`src/rtl/adv_timer_b_counter.sv`:
```
// Advanced timer counter: prescaled sawtooth or up-down count with shadowed
// configuration, deferred reload at period end and a synchronised external tick.
module adv_timer_b_counter #(
    parameter int WIDTH       = 16,
    parameter int PRESC_WIDTH = 8
) (
    input  logic                   clk,
    input  logic                   reset,
    input  logic                   cmd_start_i,
    input  logic                   cmd_stop_i,
    input  logic                   cmd_update_i,
    input  logic                   cmd_reset_i,
    input  logic [WIDTH-1:0]       cfg_start_i,
    input  logic [WIDTH-1:0]       cfg_end_i,
    input  logic [PRESC_WIDTH-1:0] cfg_presc_i,
    input  logic                   cfg_updown_i,
    input  logic                   cfg_extsel_i,
    input  logic                   ext_i,
    output logic [WIDTH-1:0]       counter_o,
    output logic                   dir_o,
    output logic                   end_o,
    output logic                   active_o
);

    localparam logic [WIDTH-1:0]       ONE_W = {{(WIDTH-1){1'b0}}, 1'b1};
    localparam logic [PRESC_WIDTH-1:0] ONE_P = {{(PRESC_WIDTH-1){1'b0}}, 1'b1};

    typedef enum logic [0:0] {ST_IDLE = 1'b0, ST_RUN = 1'b1} state_e;

    state_e                 state_q, state_d;
    logic [WIDTH-1:0]       counter_q, counter_d;
    logic                   dir_q, dir_d;
    logic                   end_q, end_d;
    logic [PRESC_WIDTH-1:0] presc_cnt_q, presc_cnt_d;
    logic                   pending_q, pending_d;
    logic [WIDTH-1:0]       sh_start_q, sh_start_d, sh_end_q, sh_end_d;
    logic [PRESC_WIDTH-1:0] sh_presc_q, sh_presc_d;
    logic                   sh_updown_q, sh_updown_d, sh_extsel_q, sh_extsel_d;
    logic                   ext_meta_q, ext_sync_q, ext_prev_q;

    logic                   run_s, ext_rise_s, enable_s, tick_s, pend_req_s, load_s;
    logic [WIDTH-1:0]       step_cnt_s;
    logic                   step_dir_s, period_end_s;

    // FSM state register
    always_ff @(posedge clk or posedge reset) begin
        if (reset) begin
            state_q <= ST_IDLE;
        end else begin
            state_q <= state_d;
        end
    end

    // FSM next state: stop outranks start, cmd_reset_i never moves the state
    always_comb begin
        state_d = state_q;
        case (state_q)
            ST_IDLE: begin
                if (cmd_start_i && !cmd_stop_i) state_d = ST_RUN;
                else                            state_d = ST_IDLE;
            end
            ST_RUN: begin
                if (cmd_stop_i) state_d = ST_IDLE;
                else            state_d = ST_RUN;
            end
            default: state_d = ST_IDLE;
        endcase
    end

    // FSM output decode
    always_comb begin
        run_s = 1'b0;
        case (state_q)
            ST_RUN:  run_s = 1'b1;
            default: run_s = 1'b0;
        endcase
    end

    // ext_i synchroniser plus one delay flop for rising-edge detection
    always_ff @(posedge clk or posedge reset) begin
        if (reset) begin
            ext_meta_q <= 1'b0;
            ext_sync_q <= 1'b0;
            ext_prev_q <= 1'b0;
        end else begin
            ext_meta_q <= ext_i;
            ext_sync_q <= ext_meta_q;
            ext_prev_q <= ext_sync_q;
        end
    end

    assign ext_rise_s = ext_sync_q & ~ext_prev_q;
    assign enable_s   = run_s & ~cmd_stop_i & (sh_extsel_q ? ext_rise_s : 1'b1);
    assign tick_s     = enable_s & (presc_cnt_q == sh_presc_q);
    assign pend_req_s = cmd_update_i & run_s;

    // Counter value a tick would produce under the current shadow period
    always_comb begin
        step_cnt_s   = counter_q;
        step_dir_s   = dir_q;
        period_end_s = 1'b0;
        if (sh_start_q >= sh_end_q) begin
            step_cnt_s   = sh_start_q;
            step_dir_s   = 1'b0;
            period_end_s = 1'b1;
        end else if (!sh_updown_q) begin
            step_dir_s = 1'b0;
            if (counter_q == sh_end_q) begin
                step_cnt_s   = sh_start_q;
                period_end_s = 1'b1;
            end else begin
                step_cnt_s = counter_q + ONE_W;
            end
        end else if (!dir_q) begin
            if (counter_q == sh_end_q) begin
                step_cnt_s   = sh_end_q - ONE_W;
                step_dir_s   = 1'b1;
                period_end_s = 1'b1;
            end else begin
                step_cnt_s = counter_q + ONE_W;
            end
        end else begin
            if (counter_q == sh_start_q) begin
                step_cnt_s   = sh_start_q + ONE_W;
                step_dir_s   = 1'b0;
                period_end_s = 1'b1;
            end else begin
                step_cnt_s = counter_q - ONE_W;
            end
        end
    end

    // Command priority and tick application; a pending update replaces the wrap/turn
    always_comb begin
        counter_d   = counter_q;
        dir_d       = dir_q;
        end_d       = 1'b0;
        presc_cnt_d = presc_cnt_q;
        pending_d   = pending_q | pend_req_s;
        load_s      = 1'b0;
        if (cmd_reset_i) begin
            counter_d   = sh_start_q;
            dir_d       = 1'b0;
            presc_cnt_d = '0;
        end else if (cmd_update_i && !run_s) begin
            load_s      = 1'b1;
            counter_d   = cfg_start_i;
            dir_d       = 1'b0;
            presc_cnt_d = '0;
            pending_d   = 1'b0;
        end else if (tick_s && period_end_s && pending_q) begin
            load_s      = 1'b1;
            counter_d   = cfg_start_i;
            dir_d       = 1'b0;
            end_d       = 1'b1;
            presc_cnt_d = '0;
            pending_d   = 1'b0;
        end else if (tick_s) begin
            counter_d   = step_cnt_s;
            dir_d       = step_dir_s;
            end_d       = period_end_s;
            presc_cnt_d = '0;
        end else if (enable_s) begin
            presc_cnt_d = presc_cnt_q + ONE_P;
        end else begin
            presc_cnt_d = presc_cnt_q;
        end
    end

    // Shadow configuration next state
    always_comb begin
        if (load_s) begin
            sh_start_d  = cfg_start_i;
            sh_end_d    = cfg_end_i;
            sh_presc_d  = cfg_presc_i;
            sh_updown_d = cfg_updown_i;
            sh_extsel_d = cfg_extsel_i;
        end else begin
            sh_start_d  = sh_start_q;
            sh_end_d    = sh_end_q;
            sh_presc_d  = sh_presc_q;
            sh_updown_d = sh_updown_q;
            sh_extsel_d = sh_extsel_q;
        end
    end

    // Datapath and shadow registers
    always_ff @(posedge clk or posedge reset) begin
        if (reset) begin
            counter_q   <= '0;
            dir_q       <= 1'b0;
            end_q       <= 1'b0;
            presc_cnt_q <= '0;
            pending_q   <= 1'b0;
            sh_start_q  <= '0;
            sh_end_q    <= '0;
            sh_presc_q  <= '0;
            sh_updown_q <= 1'b0;
            sh_extsel_q <= 1'b0;
        end else begin
            counter_q   <= counter_d;
            dir_q       <= dir_d;
            end_q       <= end_d;
            presc_cnt_q <= presc_cnt_d;
            pending_q   <= pending_d;
            sh_start_q  <= sh_start_d;
            sh_end_q    <= sh_end_d;
            sh_presc_q  <= sh_presc_d;
            sh_updown_q <= sh_updown_d;
            sh_extsel_q <= sh_extsel_d;
        end
    end

    assign counter_o = counter_q;
    assign dir_o     = dir_q;
    assign end_o     = end_q;
    assign active_o  = run_s;

endmodule

```
`config.mk`:
```
export PLATFORM = asap7
export DESIGN_NAME = adv_timer_b_counter
export DESIGN_NICKNAME = d
export VERILOG_FILES = /design/src/rtl/adv_timer_b_counter.sv
export SDC_FILE = /design/constraint.sdc
export NUM_CORES = 1
export LEC_CHECK = 0
export BUFFER_PORTS_ARGS = -buffer_cell BUFx2_ASAP7_75t_R
export CAP_MARGIN = 20
export CORE_ASPECT_RATIO = 1.75
export CORE_MARGIN = 2
export CORE_UTILIZATION = 40
export CORNER = BC
export DETAILED_ROUTE_END_ITERATION = 8
export PLACE_DENSITY_LB_ADDON = 0.25
export SYNTH_ARGS = -nofsm -noshare
export SYNTH_HDL_FRONTEND = slang
export SYNTH_SLANG_ARGS = --single-unit
```
`constraint.sdc`:
```
# times in ps, capacitances in fF
create_clock -name clk -period 575 [get_ports clk]
set_input_delay 28.75 -clock clk [delete_from_list [all_inputs] [get_ports clk]]
set_output_delay 28.75 -clock clk [all_outputs]
set_load 2 [all_outputs]
```
`asap7_excerpts/config.mk`:
```
# From asap7/config.mk (excerpt)
# A value set with ?= is a default, which the design's own settings replace.
export DONT_USE_CELLS          = *x1p*_ASAP7* *xp*_ASAP7*
export DONT_USE_CELLS          += SDF* ICG*
export MIN_ROUTING_LAYER       ?= M2
export MIN_CLK_ROUTING_LAYER   ?= M4
export MAX_ROUTING_LAYER       ?= M7
```
`asap7_excerpts/tech.lef`:
```
# From asap7/lef/asap7_tech_1x_201209.lef (excerpt)
LAYER M1
  TYPE ROUTING ;
  DIRECTION VERTICAL ;
  PITCH 0.036 ;
  WIDTH 0.018 ;
END M1
LAYER M2
  TYPE ROUTING ;
  DIRECTION HORIZONTAL ;
  WIDTH 0.018 ;
  PITCH 0.045 0.036 ;
END M2
LAYER M3
  TYPE ROUTING ;
  DIRECTION VERTICAL ;
  PITCH 0.036 ;
  WIDTH 0.018 ;
END M3
LAYER M4
  TYPE ROUTING ;
  DIRECTION HORIZONTAL ;
  PITCH 0.048 ;
  WIDTH 0.024 ;
END M4
LAYER M5
  TYPE ROUTING ;
  DIRECTION VERTICAL ;
  PITCH 0.048 ;
  WIDTH 0.024 ;
END M5
LAYER M6
  TYPE ROUTING ;
  DIRECTION HORIZONTAL ;
  PITCH 0.064 ;
  WIDTH 0.032 ;
END M6
LAYER M7
  TYPE ROUTING ;
  DIRECTION VERTICAL ;
  PITCH 0.064 ;
  WIDTH 0.032 ;
  TYPE ROUTING ;
  DIRECTION VERTICAL ;
END M7
# From asap7/lef/asap7sc7p5t_28_R_1x_220121a.lef (excerpt)
SITE asap7sc7p5t
  CLASS CORE ;
  SIZE 0.054 BY 0.270 ;
END asap7sc7p5t
```
`asap7_excerpts/setRC.tcl`:
```
# From asap7/setRC.tcl (excerpt)
# Resistance in kohm and capacitance in fF, per um of wire. Final timing uses extracted values instead.
set_layer_rc -layer M2 -resistance 4.62311E-02 -capacitance 1.84542E-01
set_layer_rc -layer M3 -resistance 3.63251E-02 -capacitance 1.53955E-01
set_layer_rc -layer M4 -resistance 2.03083E-02 -capacitance 1.89434E-01
set_layer_rc -layer M5 -resistance 1.93005E-02 -capacitance 1.71593E-01
set_layer_rc -layer M6 -resistance 1.18619E-02 -capacitance 1.76146E-01
set_layer_rc -layer M7 -resistance 1.25311E-02 -capacitance 1.47030E-01
set_wire_rc -signal -resistance 3.23151E-02 -capacitance 1.73323E-01
set_wire_rc -clock -resistance 5.13971E-02 -capacitance 1.44549E-01
```
`asap7_excerpts/cells.lib`:
```
/* Excerpt of the cell library that the flow read, with its values unchanged. Cells: for some kinds
   of gate, the type with the most instances after synthesis of the first run. It also covers part
   of the worst setup path after synthesis of the first run. Some of that path's arcs have their
   delay table, with only the index points near the path's slews and loads. All files have the units
   and conditions of the first. Everything else is left out. */
/* asap7/lib/NLDM/asap7sc7p5t_AO_RVT_FF_nldm_211120.lib.gz */
library (asap7sc7p5t_AO_RVT_FF_nldm_211120) {
  delay_model : table_lookup;
  capacitive_load_unit (1,ff);
  leakage_power_unit : "1pW";
  time_unit : "1ps";
  voltage_unit : "1V";
  input_threshold_pct_fall : 50;
  input_threshold_pct_rise : 50;
  nom_temperature : 0;
  nom_voltage : 0.77;
  output_threshold_pct_fall : 50;
  output_threshold_pct_rise : 50;
  slew_lower_threshold_pct_fall : 10;
  slew_lower_threshold_pct_rise : 10;
  slew_upper_threshold_pct_fall : 90;
  slew_upper_threshold_pct_rise : 90;
  operating_conditions (PVT_0P77V_0C) {
    process : 1;
    temperature : 0;
    voltage : 0.77;
  }
  lu_table_template (delay_template_7x7_x1) {
    variable_1 : input_net_transition;
    variable_2 : total_output_net_capacitance;
  }
  cell (AO21x1_ASAP7_75t_R) {
    area : 0.08748;
    leakage_power () {
      value : 82.0151;
    }
    pin (Y) {
      direction : output;
      function : "(A1 * A2) + (B)";
      max_capacitance : 46.08;
    }
    pin (A1) {
      direction : input;
      capacitance : 0.620008;
      rise_capacitance : 0.620008;
      fall_capacitance : 0.611597;
    }
    pin (A2) {
      direction : input;
      capacitance : 0.634173;
      rise_capacitance : 0.634173;
      fall_capacitance : 0.634001;
    }
    pin (B) {
      direction : input;
      capacitance : 0.634463;
      rise_capacitance : 0.626818;
      fall_capacitance : 0.634463;
    }
  }
  cell (AOI21x1_ASAP7_75t_R) {
    area : 0.11664;
    pin (Y) {
      direction : output;
      function : "(!A1 * !B) + (!A2 * !B)";
      max_capacitance : 23.04;
      timing () {
        related_pin : "A2";
        timing_sense : negative_unate;
        timing_type : combinational;
        cell_rise (delay_template_7x7_x1) {
          index_1 ("5, 10, 20, 40");
          index_2 ("5.76, 11.52");
          values ( \
            "20.4504, 35.0378", \
            "21.6687, 36.3202", \
            "24.143, 38.7732", \
            "28.7235, 43.594" \
          );
        }
      }
    }
    pin (A1) {
      direction : input;
      capacitance : 1.23979;
      rise_capacitance : 1.22328;
      fall_capacitance : 1.23979;
    }
    pin (A2) {
      direction : input;
      capacitance : 1.08977;
      rise_capacitance : 1.08884;
      fall_capacitance : 1.08977;
    }
    pin (B) {
      direction : input;
      capacitance : 1.24162;
      rise_capacitance : 1.24162;
      fall_capacitance : 1.23913;
    }
  }
}
/* asap7/lib/NLDM/asap7sc7p5t_INVBUF_RVT_FF_nldm_220122.lib.gz */
library (asap7sc7p5t_INVBUF_RVT_FF_nldm_211120) {
  lu_table_template (delay_template_7x7_x1) {
    variable_1 : input_net_transition;
    variable_2 : total_output_net_capacitance;
  }
  cell (BUFx2_ASAP7_75t_R) {
    area : 0.0729;
    leakage_power () {
      value : 86.9786;
    }
    pin (Y) {
      direction : output;
      function : "A";
      max_capacitance : 92.16;
    }
    pin (A) {
      direction : input;
      capacitance : 0.577042;
      rise_capacitance : 0.577042;
      fall_capacitance : 0.576706;
    }
  }
  cell (BUFx6f_ASAP7_75t_R) {
    area : 0.1458;
    pin (Y) {
      direction : output;
      function : "A";
      max_capacitance : 184.32;
      timing () {
        related_pin : "A";
        timing_sense : positive_unate;
        timing_type : combinational;
        cell_rise (delay_template_7x7_x1) {
          index_1 ("20, 40, 80, 160");
          index_2 ("5.76, 11.52");
          values ( \
            "17.0001, 19.9247", \
            "20.5212, 23.5191", \
            "25.1298, 28.2278", \
            "30.8306, 34.1025" \
          );
        }
      }
    }
    pin (A) {
      direction : input;
      capacitance : 1.33316;
      rise_capacitance : 1.33316;
      fall_capacitance : 1.32962;
    }
  }
}
/* asap7/lib/NLDM/asap7sc7p5t_OA_RVT_FF_nldm_211120.lib.gz */
library (asap7sc7p5t_OA_RVT_FF_nldm_211120) {
  lu_table_template (delay_template_7x7_x1) {
    variable_1 : input_net_transition;
    variable_2 : total_output_net_capacitance;
  }
  cell (OAI21x1_ASAP7_75t_R) {
    area : 0.11664;
    pin (Y) {
      direction : output;
      function : "(!A1 * !A2) + (!B)";
      max_capacitance : 46.08;
      timing () {
        related_pin : "A2";
        timing_sense : negative_unate;
        timing_type : combinational;
        cell_fall (delay_template_7x7_x1) {
          index_1 ("5, 10, 20, 40");
          index_2 ("1.44, 2.88");
          values ( \
            "7.62529, 10.5357", \
            "8.62288, 11.5487", \
            "10.1542, 13.3661", \
            "12.3779, 16.1787" \
          );
        }
      }
    }
    pin (A1) {
      direction : input;
      capacitance : 1.23921;
      rise_capacitance : 1.23921;
      fall_capacitance : 1.22492;
    }
    pin (A2) {
      direction : input;
      capacitance : 1.07892;
      rise_capacitance : 1.07761;
      fall_capacitance : 1.07892;
    }
    pin (B) {
      direction : input;
      capacitance : 1.37889;
      rise_capacitance : 1.37827;
      fall_capacitance : 1.37889;
    }
  }
}
/* asap7/lib/NLDM/asap7sc7p5t_SIMPLE_RVT_FF_nldm_211120.lib.gz */
library (asap7sc7p5t_SIMPLE_RVT_FF_nldm_250407) {
  lu_table_template (delay_template_7x7) {
    variable_1 : input_net_transition;
    variable_2 : total_output_net_capacitance;
  }
  cell (AND2x4_ASAP7_75t_R) {
    area : 0.1458;
    pin (Y) {
      direction : output;
      function : "(A * B)";
      max_capacitance : 184.32;
      timing () {
        related_pin : "B";
        timing_sense : positive_unate;
        timing_type : combinational;
        cell_rise (delay_template_7x7) {
          index_1 ("20, 40");
          index_2 ("2.88, 5.76, 11.52, 23.04");
          values ( \
            "18.0845, 20.5913, 24.9055, 32.8447", \
            "21.4356, 23.9774, 28.3677, 36.4382" \
          );
        }
      }
    }
    pin (A) {
      direction : input;
      capacitance : 1.12829;
      rise_capacitance : 1.12829;
      fall_capacitance : 1.10568;
    }
    pin (B) {
      direction : input;
      capacitance : 1.0873;
      rise_capacitance : 1.08537;
      fall_capacitance : 1.0873;
    }
  }
  cell (XNOR2x2_ASAP7_75t_R) {
    area : 0.16038;
    cell_leakage_power : 154.365;
    leakage_power () {
      value : 154.365;
    }
    pin (Y) {
      direction : output;
      function : "(A * B) + (!A * !B)";
      max_capacitance : 92.16;
      timing () {
        related_pin : "A";
        timing_sense : non_unate;
        timing_type : combinational;
        cell_rise (delay_template_7x7) {
          index_1 ("20, 40");
          index_2 ("1.44, 2.88");
          values ( \
            "23.9129, 26.1828", \
            "26.8231, 29.0927" \
          );
        }
      }
    }
    pin (A) {
      direction : input;
      capacitance : 1.08224;
      rise_capacitance : 1.07583;
      fall_capacitance : 1.08224;
    }
    pin (B) {
      direction : input;
      capacitance : 1.01434;
      rise_capacitance : 1.01434;
      fall_capacitance : 0.918217;
    }
  }
}
/* asap7/lib/NLDM/asap7sc7p5t_SEQ_RVT_FF_nldm_220123.lib */
library (asap7sc7p5t_SEQ_RVT_FF_nldm_220123) {
  lu_table_template (delay_template_7x7) {
    variable_1 : input_net_transition;
    variable_2 : total_output_net_capacitance;
  }
  cell (DFFASRHQNx1_ASAP7_75t_R) {
    area : 0.37908;
    leakage_power () {
      value : 190.671;
    }
    pin (QN) {
      direction : output;
      function : "IQN";
      max_capacitance : 46.08;
      timing () {
        related_pin : "CLK";
        timing_sense : non_unate;
        timing_type : rising_edge;
        cell_rise (delay_template_7x7) {
          index_1 ("5, 10, 20");
          index_2 ("0.72, 1.44");
          values ( \
            "36.9439, 40.4758", \
            "38.459, 42.001", \
            "41.1668, 44.7092" \
          );
        }
      }
    }
    pin (CLK) {
      direction : input;
      capacitance : 0.503152;
      rise_capacitance : 0.503152;
      fall_capacitance : 0.502958;
    }
    pin (D) {
      direction : input;
      capacitance : 0.623429;
      rise_capacitance : 0.623429;
      fall_capacitance : 0.620511;
    }
    pin (RESETN) {
      direction : input;
      capacitance : 0.802909;
      rise_capacitance : 0.802909;
      fall_capacitance : 0.800303;
    }
    pin (SETN) {
      direction : input;
      capacitance : 1.16446;
      rise_capacitance : 1.16211;
      fall_capacitance : 1.16446;
    }
    ff (IQN,IQNN) {
      clear : "!SETN";
      clocked_on : "CLK";
      next_state : "!D";
      preset : "!RESETN";
    }
  }
}
```
Cells and area after synthesis of the first run, for the excerpt's cell types --
Instances and area:
- AO21x1 | number 82, area of all instances 7.173 um^2
- DFFASRHQNx1 | number 73, area of all instances 27.673 um^2
- XNOR2x2 | number 72, area of all instances 11.547 um^2
- BUFx2 | number 51, area of all instances 3.718 um^2
- OAI21x1 | number 13, area of all instances 1.516 um^2
- AOI21x1 | number 12, area of all instances 1.400 um^2
- BUFx6f | number 2, area of all instances 0.292 um^2
- AND2x4 | number 1, area of all instances 0.146 um^2
- types not in the excerpt (35) | number 387, area of all instances 38.345 um^2
- all cells | number 693, area of all instances 91.810 um^2

Slew, load and delay along the worst setup path after synthesis of the first run --
Ideal clock, no wire load.
Launch: path kind reg2reg, clock arrival at the launching flip-flop 0.0 ps
Arc by arc:
- DFFASRHQNx1 | timing arc CLK->QN, edges rise->rise, input transition 0.0 ps, load 0.58 fF, arc delay 34.7 ps
- BUFx2 | timing arc A->Y, edges rise->rise, input transition 12.5 ps, load 7.01 fF, arc delay 23.1 ps
- XNOR2x2 | timing arc A->Y, edges rise->rise, input transition 23.7 ps, load 0.61 fF, arc delay 23.1 ps
- AND4x1 | timing arc C->Y, edges rise->rise, input transition 6.7 ps, load 0.56 fF, arc delay 20.9 ps
- AND5x1 | timing arc A->Y, edges rise->rise, input transition 9.4 ps, load 3.87 fF, arc delay 34.5 ps
- AND2x4 | timing arc B->Y, edges rise->rise, input transition 30.2 ps, load 6.44 fF, arc delay 22.8 ps
- OAI21x1 | timing arc A2->Y, edges rise->fall, input transition 14.0 ps, load 1.66 fF, arc delay 9.7 ps
- AO21x2 | timing arc A1->Y, edges fall->fall, input transition 15.9 ps, load 3.79 fF, arc delay 24.5 ps
- AOI21x1 | timing arc A2->Y, edges fall->rise, input transition 13.9 ps, load 7.64 fF, arc delay 27.4 ps
- BUFx6f | timing arc A->Y, edges rise->rise, input transition 49.7 ps, load 8.90 fF, arc delay 23.3 ps
- AO221x1 | timing arc A2->Y, edges rise->rise, input transition 13.4 ps, load 0.64 fF, arc delay 21.1 ps
- OA21x2 | timing arc B->Y, edges rise->rise, input transition 9.3 ps, load 0.62 fF, arc delay 15.6 ps
End of the path: arrival time 280.7 ps, data required time 560.3 ps, path slack 279.6 ps

==> flow_summary.json, run 1 <==
{
  "area_growth_pct": 16.64,
  "status": "completed",
  "grt_overflow": 0,
  "fp-row-count": 73,
  "design_area_um2": 107.1,
  "wl_m4_um": 216,
  "max_slew_margin_pct": 59.26,
  "path_clk_slew_ps": 18,
  "fmax_mhz": 2640,
  "top_layer_used": "M7",
  "grt_max_degree": 51,
  "report.final.setup_viol": 0,
  "path_buf_inv": 3,
  "route.detailed.drc": 0,
  "hold_viol": 0,
  "synth_compound_area_share_pct": 25.06,
  "diodes": 0,
  "vias": 7442,
  "place.gp.congestion": 0.6506,
  "start_util_pct": 40.88,
  "syn_area_per_cell_um2": 0.1325,
  "ys_warn_count": 1,
  "crit_end": "counter_o[10]$_DFFE_PP0P_",
  "finalPower_w": 0.0008428,
  "whs_ps": 3.026,
  "ir_drop_mv": 1.424,
  "vias_per_cell": 7.383,
  "hp-class": "in -> async",
  "worstPathArrival_ps": 416,
  "cts-root-buf": "BUFx4",
  "crit_start": "sh_start_q[5]$_DFFE_PP0P_",
  "period_minus_slack_ps": 378.8,
  "syn_inst": 693,
  "drv_cap": 0,
  "ys_types": 43,
  "drtPass1Iterations": 4,
  "place_area_um2": 99.64,
  "cts_resized": 0,
  "clk_latency_ps": 51,
  "cpMostUsedCell": "AO221x1",
  "nets": 906,
  "timing.rr.end": "counter_o[10]$_DFFE_PP0P_",
  "cts_tree": "done",
  "tightest_slew_ps": 130.4,
  "fillers": 1138,
  "drt-m2-wl_um": 816,
  "track_usage_pct": 8.466,
  "grt_pass1_vias": 6930,
  "critPathLaunchType": "flop",
  "path_class": "reg -> reg",
  "synthXorXnorAreaFrac_pct": 15.39,
  "clock-sinks": 73,
  "htreeDepth": 3,
  "synth_fa_ha_area_share_pct": 0,
  "r2r_slack_ps": 196,
  "dp_hpwl_um": 1983,
  "grt_pass1_wl_um": 3933,
  "crit_chain": "INVx1, AOI22x1, OA211x2, AO221x1, AND2x2, AO21x2, AOI21x1, BUFx12, BUFx3, AO221x1, OA22x2",
  "fin_setup_tns_ps": 0,
  "cp_top_family": "compound AO/OA/AOI/OAI gates",
  "core_um2": 224.6,
  "p_leak_nw": 57.03,
  "cp.required_ps": 612,
  "drt_iter0_markers": 222,
  "finalClockSkew_ps": 3.710,
  "seq_area_frac_synth_pct": 30.14,
  "power_density_nw_per_um2": 7870,
  "clk_path_buf_depth": 2,
  "rsz0062_at_grt": "no",
  "layout-drive-gt1-share_pct": 39.79,
  "r2r_cells": 11,
  "slew_violations": 0,
  "r2r_start": "sh_start_q[5]$_DFFE_PP0P_",
  "ant_nets": 0,
  "final.period_utilization_pct": 65.87,
  "wl_um": 2638,
  "syn_area_um2": 91.81,
  "crit_path_end_kind": "flop",
  "dieHeight_um": 24.04,
  "crit_cells": 11,
  "io_pins": 68,
  "die-area_um2": 371.5,
  "critPathSlowestCell": "DFFASRHQNx1",
  "die_w_um": 15.45,
  "cts_made_buffers": 9,
  "wl_per_cell_um": 2.617,
  "path_max_fanout": 20,
  "portBuffers": 67,
  "ys_seq_elements": 73,
  "wl_m3_um": 1465,
  "synth_comb_area_leader": "compound AO/OA/AOI/OAI gates",
  "cpPeakStageDelay_ps": 62,
  "synthSimpleGateAreaFrac_pct": 21.12
}
[per-layer routing]
| layer | up-vias | global-route usage, % |
|---|---|---|
| M1 | 2681 | - |
| M2 | 4195 | 15.19 |
| M3 | 474 | 19.77 |
| M4 | 88 | 2.237 |
| M5 | 2 | 3.413 |
| M6 | 2 | 0.01634 |
| M7 | - | 0.1506 |
[sequential cells by signal, summed over array words and instances, names as in the netlist]
register,count
ext_meta_q,1
sh_start_q,16
sh_extsel_q,1
end_o,1
state_q,1
counter_o,16
ext_prev_q,1
presc_cnt_q,8
sh_updown_q,1
sh_presc_q,8
dir_o,1
pending_q,1
sh_end_q,16
ext_sync_q,1
[power by group]
part,leakage (nW),internal [W],total [W],switching (W)
sequential,8.31,0.000192,0.000276,0.0000834
clock,1.71,0.0000846,0.000159,0.0000740
combinational,47.0,0.000241,0.000408,0.000167
[worst reg2reg max path: stages (launching register included)]
cell and delay, ps:
DFFASRHQNx1 62, INVx1 33, AOI22x1 13, OA211x2 30
AO221x1 30, AND2x2 40, AO21x2 38, AOI21x1 16
BUFx12 28, BUFx3 27, AO221x1 31, OA22x2 17
[layout make-up]
| type | count | area, µm² | share of cell area (%) |
|---|---|---|---|
| multi-input cells | 501 | 56.53 | 52.78 |
| flip-flops and latches | 73 | 27.67 | 25.84 |
| repair buffers | 149 | 11.18 | 10.44 |
| well taps | 146 | 4.257 | 3.975 |
| tie cells | 73 | 3.193 | 2.982 |
| inverters | 50 | 2.202 | 2.056 |
| clock buffers | 14 | 1.866 | 1.743 |
| clock inverters | 2 | 0.1895 | 0.1770 |
[layout by cell type, fill, tap and decap left out, types with 2 or more instances in the layout]
cell         synthesis  final
AO22x1               6      6
BUFx12               0      4
OAI21x1             13     13
AO21x2               2      2
AOI211x1             3      3
OR2x2               10     10
OR5x1                2      2
AND4x1              18     18
NOR2x1              50     50
AO21x1              82     82
OR3x1               38     38
BUFx2               51    142
TIEHIx1              1     73
AND5x1               3      3
BUFx3               13      6
OAI22x1              2      2
XNOR2x2             72     72
AOI22x1              3      3
OR4x1                8      8
XOR2x2              15     15
AOI221x1             3      3
AO222x2              2      2
AOI21x1             12     12
NAND2x1             24     24
DFFASRHQNx1         73     73
OA211x2             16     16
INVx1               50     49
AO33x2               2      2
AND2x2              22     22
AND3x1              29     29
AND5x2               2      2
OA21x2              18     18
AO221x1             16     16
BUFx4                0      9
OA22x2              11     11
AO32x1              10     10
[synthesized netlist by cell type]
cell type / number / area share [%]
XNOR2x1: 1 / 0.19
AOI221x1: 3 / 0.67
BUFx4f: 2 / 0.25
OA33x2: 1 / 0.16
AOI21x1: 12 / 1.5
AO22x1: 6 / 0.86
OAI21x1: 13 / 1.7
OR2x2: 10 / 0.95
AND3x1: 29 / 2.8
AO32x1: 10 / 1.3
BUFx3: 13 / 1.2
NOR2x1: 50 / 4.8
OR3x1: 38 / 3.6
AND5x2: 2 / 0.64
BUFx6f: 2 / 0.32
OA21x2: 18 / 2.0
AO222x2: 2 / 0.38
NOR3x1: 1 / 0.17
AO21x1: 82 / 7.8
OR4x1: 8 / 0.89
AO211x2: 1 / 0.25
AO221x1: 16 / 2.5
AOI211x1: 3 / 0.57
OR5x1: 2 / 0.25
XOR2x2: 15 / 2.6
NAND2x1: 24 / 2.3
AND5x1: 3 / 0.38
AO31x2: 1 / 0.25
DFFASRHQNx1: 73 / 30
AO21x2: 2 / 0.22
XNOR2x2: 72 / 13
AO33x2: 2 / 0.32
AOI22x1: 3 / 0.48
AND2x4: 1 / 0.16
BUFx2: 51 / 4.0
OA22x2: 11 / 1.7
OAI22x1: 2 / 0.32
TIEHIx1: 1 / 0.048
OR5x2: 1 / 0.14
AND4x1: 18 / 2.0
INVx1: 50 / 2.4
AND2x2: 22 / 2.1
OA211x2: 16 / 2.0
[worst min path at each step]
stage,from,end,slack [ps],cells past startpoint
after floorplan,ext_i,ext_meta_q$_DFF_PP0_,19,0
after global placement,ext_i,ext_meta_q$_DFF_PP0_,30,1
after detailed placement,ext_i,ext_meta_q$_DFF_PP0_,30,1
after CTS,cfg_end_i[8],sh_end_q[8]$_DFFE_PP0P_,0.05,3
after global routing,cfg_start_i[3],sh_start_q[3]$_DFFE_PP0P_,0.2,3
final,reset,sh_end_q[0]$_DFFE_PP0P_,3,3
[metrics by stage]
stage	util [%]	setup WS, ps	cells
6_report	47.69	196.2	1008
5_1_grt	47.69	188.3	1008
4_1_cts	47.56	206.6	1004
3_5_place_dp	44.37	210.1	918
3_3_place_gp	44.26	181.1	917
2_1_floorplan	-	279.6	765
[repair_timing]
action / 4_1_cts / 5_1_grt
setup buffers: 0 / 0
endpoints found under the setup margin: 0 / 0
hold buffers: 70 / 4
endpoints found under the hold margin: 70 / 4
[kinds of logic after synthesis]
logic type,after synthesis
buffers and inverters,118
other,1
and+or+nand+nor,209
xor gates and xnor gates,88
AOI/OAI and AO/OA,204
DFF,73
(Power assumes the default switching activity.)
==> run 2, diff against run 1 <==
==> constraint.sdc (replaced) <==
# times in ps, capacitances in fF
create_clock -name clk -period 375 [get_ports clk]
set_input_delay 18.75 -clock clk [delete_from_list [all_inputs] [get_ports clk]]
set_output_delay 18.75 -clock clk [all_outputs]
set_load 2 [all_outputs]
==> flow_summary.json, run 2 (synthesis gave the netlist of run 1 again) <==
{
  "cts-root-buf": "BUFx4",
  "cts_resized": 0,
  "seq_power_share_pct": 30.5,
  "p_int_w": 0.0007753,
  "wl_per_cell_um": 2.553,
  "path_buf_inv": 1,
  "p_switching_w": 0.0005118,
  "wl_um": 2676,
  "path_max_fanout": 45,
  "whs_path_depth": 4,
  "wl_m4_um": 221,
  "period_minus_slack_ps": 355.4,
  "critPathLaunchType": "flop",
  "track_usage_pct": 8.548,
  "clk_path_buf_depth": 2,
  "tightest_slew_ps": 202.8,
  "fin_util_pct": 48.93,
  "drt-m2-wl_um": 815,
  "grt_pass1_wl_um": 3971,
  "grt_pass1_vias": 7121,
  "crit_path_end_kind": "flop",
  "drv_cap": 0,
  "path_clk_slew_ps": 19,
  "final_common_cell": "BUFx2",
  "diodes": 0,
  "start_util_pct": 40.88,
  "hold_viol": 0,
  "cp.required_ps": 413,
  "io_pins": 68,
  "layout-drive-gt1-share_pct": 42.46,
  "cts_made_buffers": 9,
  "p_leak_nw": 59.05,
  "final.period_utilization_pct": 94.77,
  "timing.rr.end": "counter_o[10]$_DFFE_PP0P_",
  "vias": 7574,
  "critPathSlowestCell": "DFFASRHQNx1",
  "cts_setup_buffers": 0,
  "path_class": "reg -> reg",
  "worstHoldEndpoint": "sh_end_q[0]$_DFFE_PP0P_",
  "holdBufCountCts": 94,
  "nets": 946,
  "r2r_cells": 10,
  "clk_latency_ps": 51,
  "hp-class": "in -> reg",
  "cts_tree": "done",
  "max_slew_margin_pct": 36.62,
  "finalPower_w": 0.001287,
  "cp_top_family": "compound AO/OA/AOI/OAI gates",
  "clock-sinks": 73,
  "min_from": "cfg_end_i[0]",
  "slew_violations": 0,
  "rsz0062_at_grt": "no",
  "fin_setup_tns_ps": 0,
  "clkPwrFrac_pct": 16.1,
  "route.detailed.drc": 0,
  "place.gp.congestion": 0.6340,
  "power_density_nw_per_um2": 11720,
  "core_um2": 224.6,
  "worstPathArrival_ps": 393,
  "grt_overflow": 0,
  "dieHeight_um": 24.04,
  "cpPeakStageDelay_ps": 68,
  "area_growth_pct": 19.68,
  "whs_ps": 3.303,
  "grt_max_degree": 53,
  "fp-row-count": 73,
  "fmax_mhz": 2814,
  "mostFrequentLayoutCells": "BUFx2, AO21x1, DFFASRHQNx1, TIEHIx1, XNOR2x2",
  "drtPass1Iterations": 4,
  "status": "completed",
  "drt_iter0_markers": 256,
  "portBuffers": 67,
  "report.final.setup_viol": 0,
  "wl_m3_um": 1503,
  "switching_share_pct": 39.76,
  "htreeDepth": 3,
  "finalClockSkew_ps": 3.957,
  "die_w_um": 15.45,
  "ir_drop_mv": 2.473,
  "vias_per_cell": 7.227,
  "dp_hpwl_um": 2034,
  "share_comb_of_total_power_pct": 53.4,
  "ant_nets": 0,
  "crit_chain": "XNOR2x2, AND4x1, AND5x1, AND2x4, OAI21x1, AO21x2, AOI21x1, BUFx6f, AO221x1, OA22x2",
  "die-area_um2": 371.5,
  "r2r_start": "sh_end_q[9]$_DFFE_PP0P_",
  "r2r_slack_ps": 20
}
-- run 2: changes by cell type in the layout (fill, tap and decap cells not counted) --
cell    previous run  this run
INVx3              0         2
BUFx12             4         1
INVx4              1         0
INVx5              1         3
BUFx8              1         0
BUFx6f             1         3
BUFx2            142       163
BUFx3              6        24
-- run 2: cell type report --
type	instances	area [µm²]
clock buffers	11	1.225
clock inverters	5	0.4520
fillers	1188	114.7
inverters	50	2.202
multi-input cells	501	56.53
flip-flops and latches	73	27.67
well taps	146	4.257
tie cells	73	3.193
repair buffers	189	14.35
-- run 2: metal layers --
metal,GRT usage [%],up-vias,part of all wire [%]
M1,-,2760,-
M2,15.22,4252,30
M3,19.99,461,56
M4,2.572,89,8.3
M5,3.017,6,4.5
M6,0.03267,6,0
M7,0.4216,-,0.52
-- run 2: metrics by stage --
step	std cells	cell area (µm²)	worst slack, ps
3_3_place_gp	937	101.3	50.30
4_1_cts	1047	109.8	41.39
5_1_grt	1048	109.9	13.93
6_report	1048	109.9	19.62
3_5_place_dp	937	101.3	44.69
2_1_floorplan	765	94.96	79.61
-- run 2: tightest hold or removal path: cells and delay by family --
kind            cells  cell delay (ps)
compound gates      1               14
buf+inv             3               34
-- run 2: worst max path at each step --
stage / start / endpoint / slack [ps] / depth (start not counted)
global placement: counter_o[5]$_DFFE_PP0P_ / counter_o[10]$_DFFE_PP0P_ / 50 / 10
detailed placement: counter_o[5]$_DFFE_PP0P_ / counter_o[7]$_DFFE_PP0P_ / 45 / 10
CTS: counter_o[5]$_DFFE_PP0P_ / counter_o[4]$_DFFE_PP0P_ / 41 / 10
finish: sh_end_q[9]$_DFFE_PP0P_ / counter_o[10]$_DFFE_PP0P_ / 20 / 10
floorplan: sh_end_q[5]$_DFFE_PP0P_ / counter_o[2]$_DFFE_PP0P_ / 80 / 11
global route: sh_end_q[9]$_DFFE_PP0P_ / counter_o[10]$_DFFE_PP0P_ / 14 / 10
-- run 2: power by group through the flow --
| stage | Sequential [W] | Combinational, W | Clock (W) |
|---|---|---|---|
| CTS | 0.000392 | 0.000681 | 0.000210 |
| floorplan | 0.000330 | 0.000628 | 0 |
| finish | 0.000393 | 0.000687 | 0.000207 |
| global route | 0.000398 | 0.000706 | 0.000220 |
| detailed placement | 0.000399 | 0.000657 | 0 |
| global placement | 0.000397 | 0.000654 | 0 |
==> run 3, diff against run 2 <==
--- a/config.mk
+++ b/config.mk
@@ -5,12 +5,14 @@
 export SDC_FILE = /design/constraint.sdc
 export NUM_CORES = 1
 export LEC_CHECK = 0
+export ABC_AREA = 1
 export BUFFER_PORTS_ARGS = -buffer_cell BUFx2_ASAP7_75t_R
 export CAP_MARGIN = 20
 export CORE_ASPECT_RATIO = 1.75
 export CORE_MARGIN = 2
 export CORE_UTILIZATION = 40
 export CORNER = BC
+export CTS_BUF_LIST = BUFx4_ASAP7_75t_R BUFx8_ASAP7_75t_R
 export DETAILED_ROUTE_END_ITERATION = 8
 export PLACE_DENSITY_LB_ADDON = 0.25
 export SYNTH_ARGS = -nofsm -noshare
==> flow_summary.json, run 3 <==
{
  "status": "completed",
  "syn_area_per_cell_um2": 0.1277,
  "slew_violations": 0,
  "cpMostUsedCell": "NAND2x1",
  "final.period_utilization_pct": 88.50,
  "path_max_fanout": 25,
  "rsz0062_at_grt": "no",
  "crit_chain": "XNOR2x2, NAND2x1, NOR2x1, NAND2x1, OAI21x1, NAND2x1, AOI21x1, NAND2x1, AOI21x1, BUFx6f, NAND2x1, OAI21x1",
  "fp-row-count": 83,
  "fin_setup_tns_ps": 0,
  "synthXorXnorAreaFrac_pct": 13.87,
  "whs_ps": 1.809,
  "nets": 1144,
  "synth_ff_type": "DFFASRHQNx1",
  "ant_nets": 0,
  "drtPass1Iterations": 5,
  "hold_viol": 0,
  "cts_tree": "done",
  "max_slew_margin_pct": 35.77,
  "area_growth_pct": 12.25,
  "critPathSlowestCell": "DFFASRHQNx1",
  "synth_compound_area_share_pct": 21.96,
  "async_flop_share_pct": 100.0,
  "grt_pass1_wl_um": 4298,
  "tightest_slew_ps": 205.5,
  "worstPathArrival_ps": 368,
  "clk_latency_ps": 45,
  "layout-drive-gt1-share_pct": 32.18,
  "mostFrequentLayoutCells": "BUFx2, NAND2x1, NOR2x1",
  "drv_cap": 0,
  "hp-class": "in -> reg",
  "yosysMostFrequentCell": "NAND2x1",
  "diodes": 0,
  "path_class": "reg -> reg",
  "yosysTopAreaCell": "DFFASRHQNx1",
  "power_density_nw_per_um2": 11930,
  "yosysTopAreaCellShare_pct": 23.53,
  "portBuffers": 67,
  "cp.required_ps": 411,
  "die-area_um2": 452.7,
  "grt_overflow": 0,
  "crit_path_end_kind": "flop",
  "io_pins": 68,
  "clock-sinks": 73,
  "cts_setup_buffers": 0,
  "clk_path_buf_depth": 2,
  "cpPeakStageDelay_ps": 73,
  "place_worst_setup_slack_ps": 50.21,
  "p_leak_nw": 73.94,
  "syn_inst": 921,
  "place.gp.congestion": 0.6106,
  "track_usage_pct": 7.721,
  "dp_hpwl_um": 2302,
  "layout_setup_ws_ps": 43.14,
  "seq_area_frac_synth_pct": 23.53,
  "wl_um": 2800,
  "ys_top_cells_by_count": "NAND2x1, NOR2x1, OAI21x1",
  "core_um2": 289.2,
  "finalClockSkew_ps": 3.930,
  "ir_drop_mv": 3.512,
  "route.detailed.drc": 0,
  "grt_max_degree": 54,
  "report.final.setup_viol": 0,
  "critPathLaunchType": "flop",
  "start_util_pct": 40.67,
  "vias_per_cell": 6.363,
  "grt_pass1_vias": 7724,
  "fmax_mhz": 3013,
  "synthTopCellsByArea": "DFFASRHQNx1, OAI21x1, NAND2x1, NOR2x1, AOI21x1",
  "ys_warn_count": 1,
  "vias": 8055,
  "synthSimpleGateAreaFrac_pct": 29.86,
  "period_minus_slack_ps": 331.9,
  "htreeDepth": 3,
  "ys_seq_elements": 73,
  "synth_comb_area_leader": "simple AND/OR/NAND/NOR gates",
  "path_clk_slew_ps": 14,
  "syn_area_um2": 117.6,
  "cts-root-buf": "BUFx8",
  "ys_types": 38,
  "wl_per_cell_um": 2.212,
  "drt_iter0_markers": 101,
  "cts_made_buffers": 9,
  "dieHeight_um": 26.69,
  "final_common_cell": "BUFx2",
  "synth_fa_ha_area_share_pct": 0.2231,
  "die_w_um": 16.96
}
## run 3: cell count changes after synthesis, moves of 42 or more
cell and change:
NAND2x1 +97, OAI21x1 +79, NOR2x1 +57, AOI21x1 +54, XNOR2x2 -45, BUFx2 -42
## run 3: logic make-up (layout without fill, tap and decap cells)
kind of cell | count (synthesis) | after routing
compound gates | 230 | 230
xor+xnor | 99 | 99
other cells | 1 | 73
fa+ha+maj | 2 | 2
flops | 73 | 73
buf+inv | 159 | 266
simple gates | 357 | 357
## run 3: metal layers
layer  GRT usage, %  routed length [µm]  vias up
M3            18.87                1657      231
M7                0                   0        -
M6                0                   0        0
M2            13.90                 927     4634
M5            2.139                  77        0
M1                -                   -     3141
M4            1.897                 137       49
## run 3: through the flow
| step | instances | total power [W] | instance area, µm² | utilization [%] |
|---|---|---|---|---|
| finish | 1266 | 0.001575 | 132.0 | 45.65 |
| global route | 1266 | 0.001636 | 132.0 | 45.65 |
| CTS | 1266 | 0.001586 | 132.0 | 45.65 |
| detailed placement | 1171 | 0.001304 | 123.7 | 42.78 |
| global placement | 1171 | 0.001301 | 123.7 | 42.78 |
| floorplan | 993 | 0.001256 | 120.8 | - |
## run 3: worst max-delay path: cells and delay by family, from the launching register on
| kind | cells | cell delay [ps] |
|---|---|---|
| compound gates | 4 | 61 |
| simple gates | 6 | 103 |
| buf+inv | 1 | 26 |
| xor+xnor | 1 | 33 |
| flops | 1 | 73 |
## run 3: worst paths after layout
check                                         startpoint                          to  slack (ps)  cells past startpoint
worst max-delay path            counter_o[5]$_DFFE_PP0P_   sh_start_q[5]$_DFFE_PP0P_          43                     12
worst min-delay path                     cfg_start_i[14]   counter_o[14]$_DFFE_PP0P_           2                      4
worst max register to register  counter_o[5]$_DFFE_PP0P_   sh_start_q[5]$_DFFE_PP0P_          43                     12
worst min register to register      ext_meta_q$_DFF_PP0_        ext_sync_q$_DFF_PP0_          31                      1
max in group asynchronous                          reset    counter_o[4]$_DFFE_PP0P_         266                      3
min in group asynchronous                          reset  sh_start_q[14]$_DFFE_PP0P_          13                      2
## run 3: power by group
part	total, W	internal (W)	switching, W
registers	0.000440	0.000298	0.000141
clock network	0.000262	0.000132	0.000130
logic	0.000873	0.000421	0.000452
## run 3: layout make-up
| class | instances | area [µm²] |
|---|---|---|
| inverters | 88 | 4.039 |
| tie cells | 73 | 3.193 |
| clock inverters | 6 | 0.7873 |
| clock buffers | 10 | 1.750 |
| multi-input cells | 688 | 77.54 |
| repair buffers | 162 | 12.22 |
| flip-flops and latches | 73 | 27.67 |
| fillers | 1564 | 157.2 |
| well taps | 166 | 4.841 |
## run 3: what timing repair did
action                                 4_1_cts  5_1_grt
hold buffers                                79        0
endpoints found under the hold margin       61        0
resized for setup                            0        0
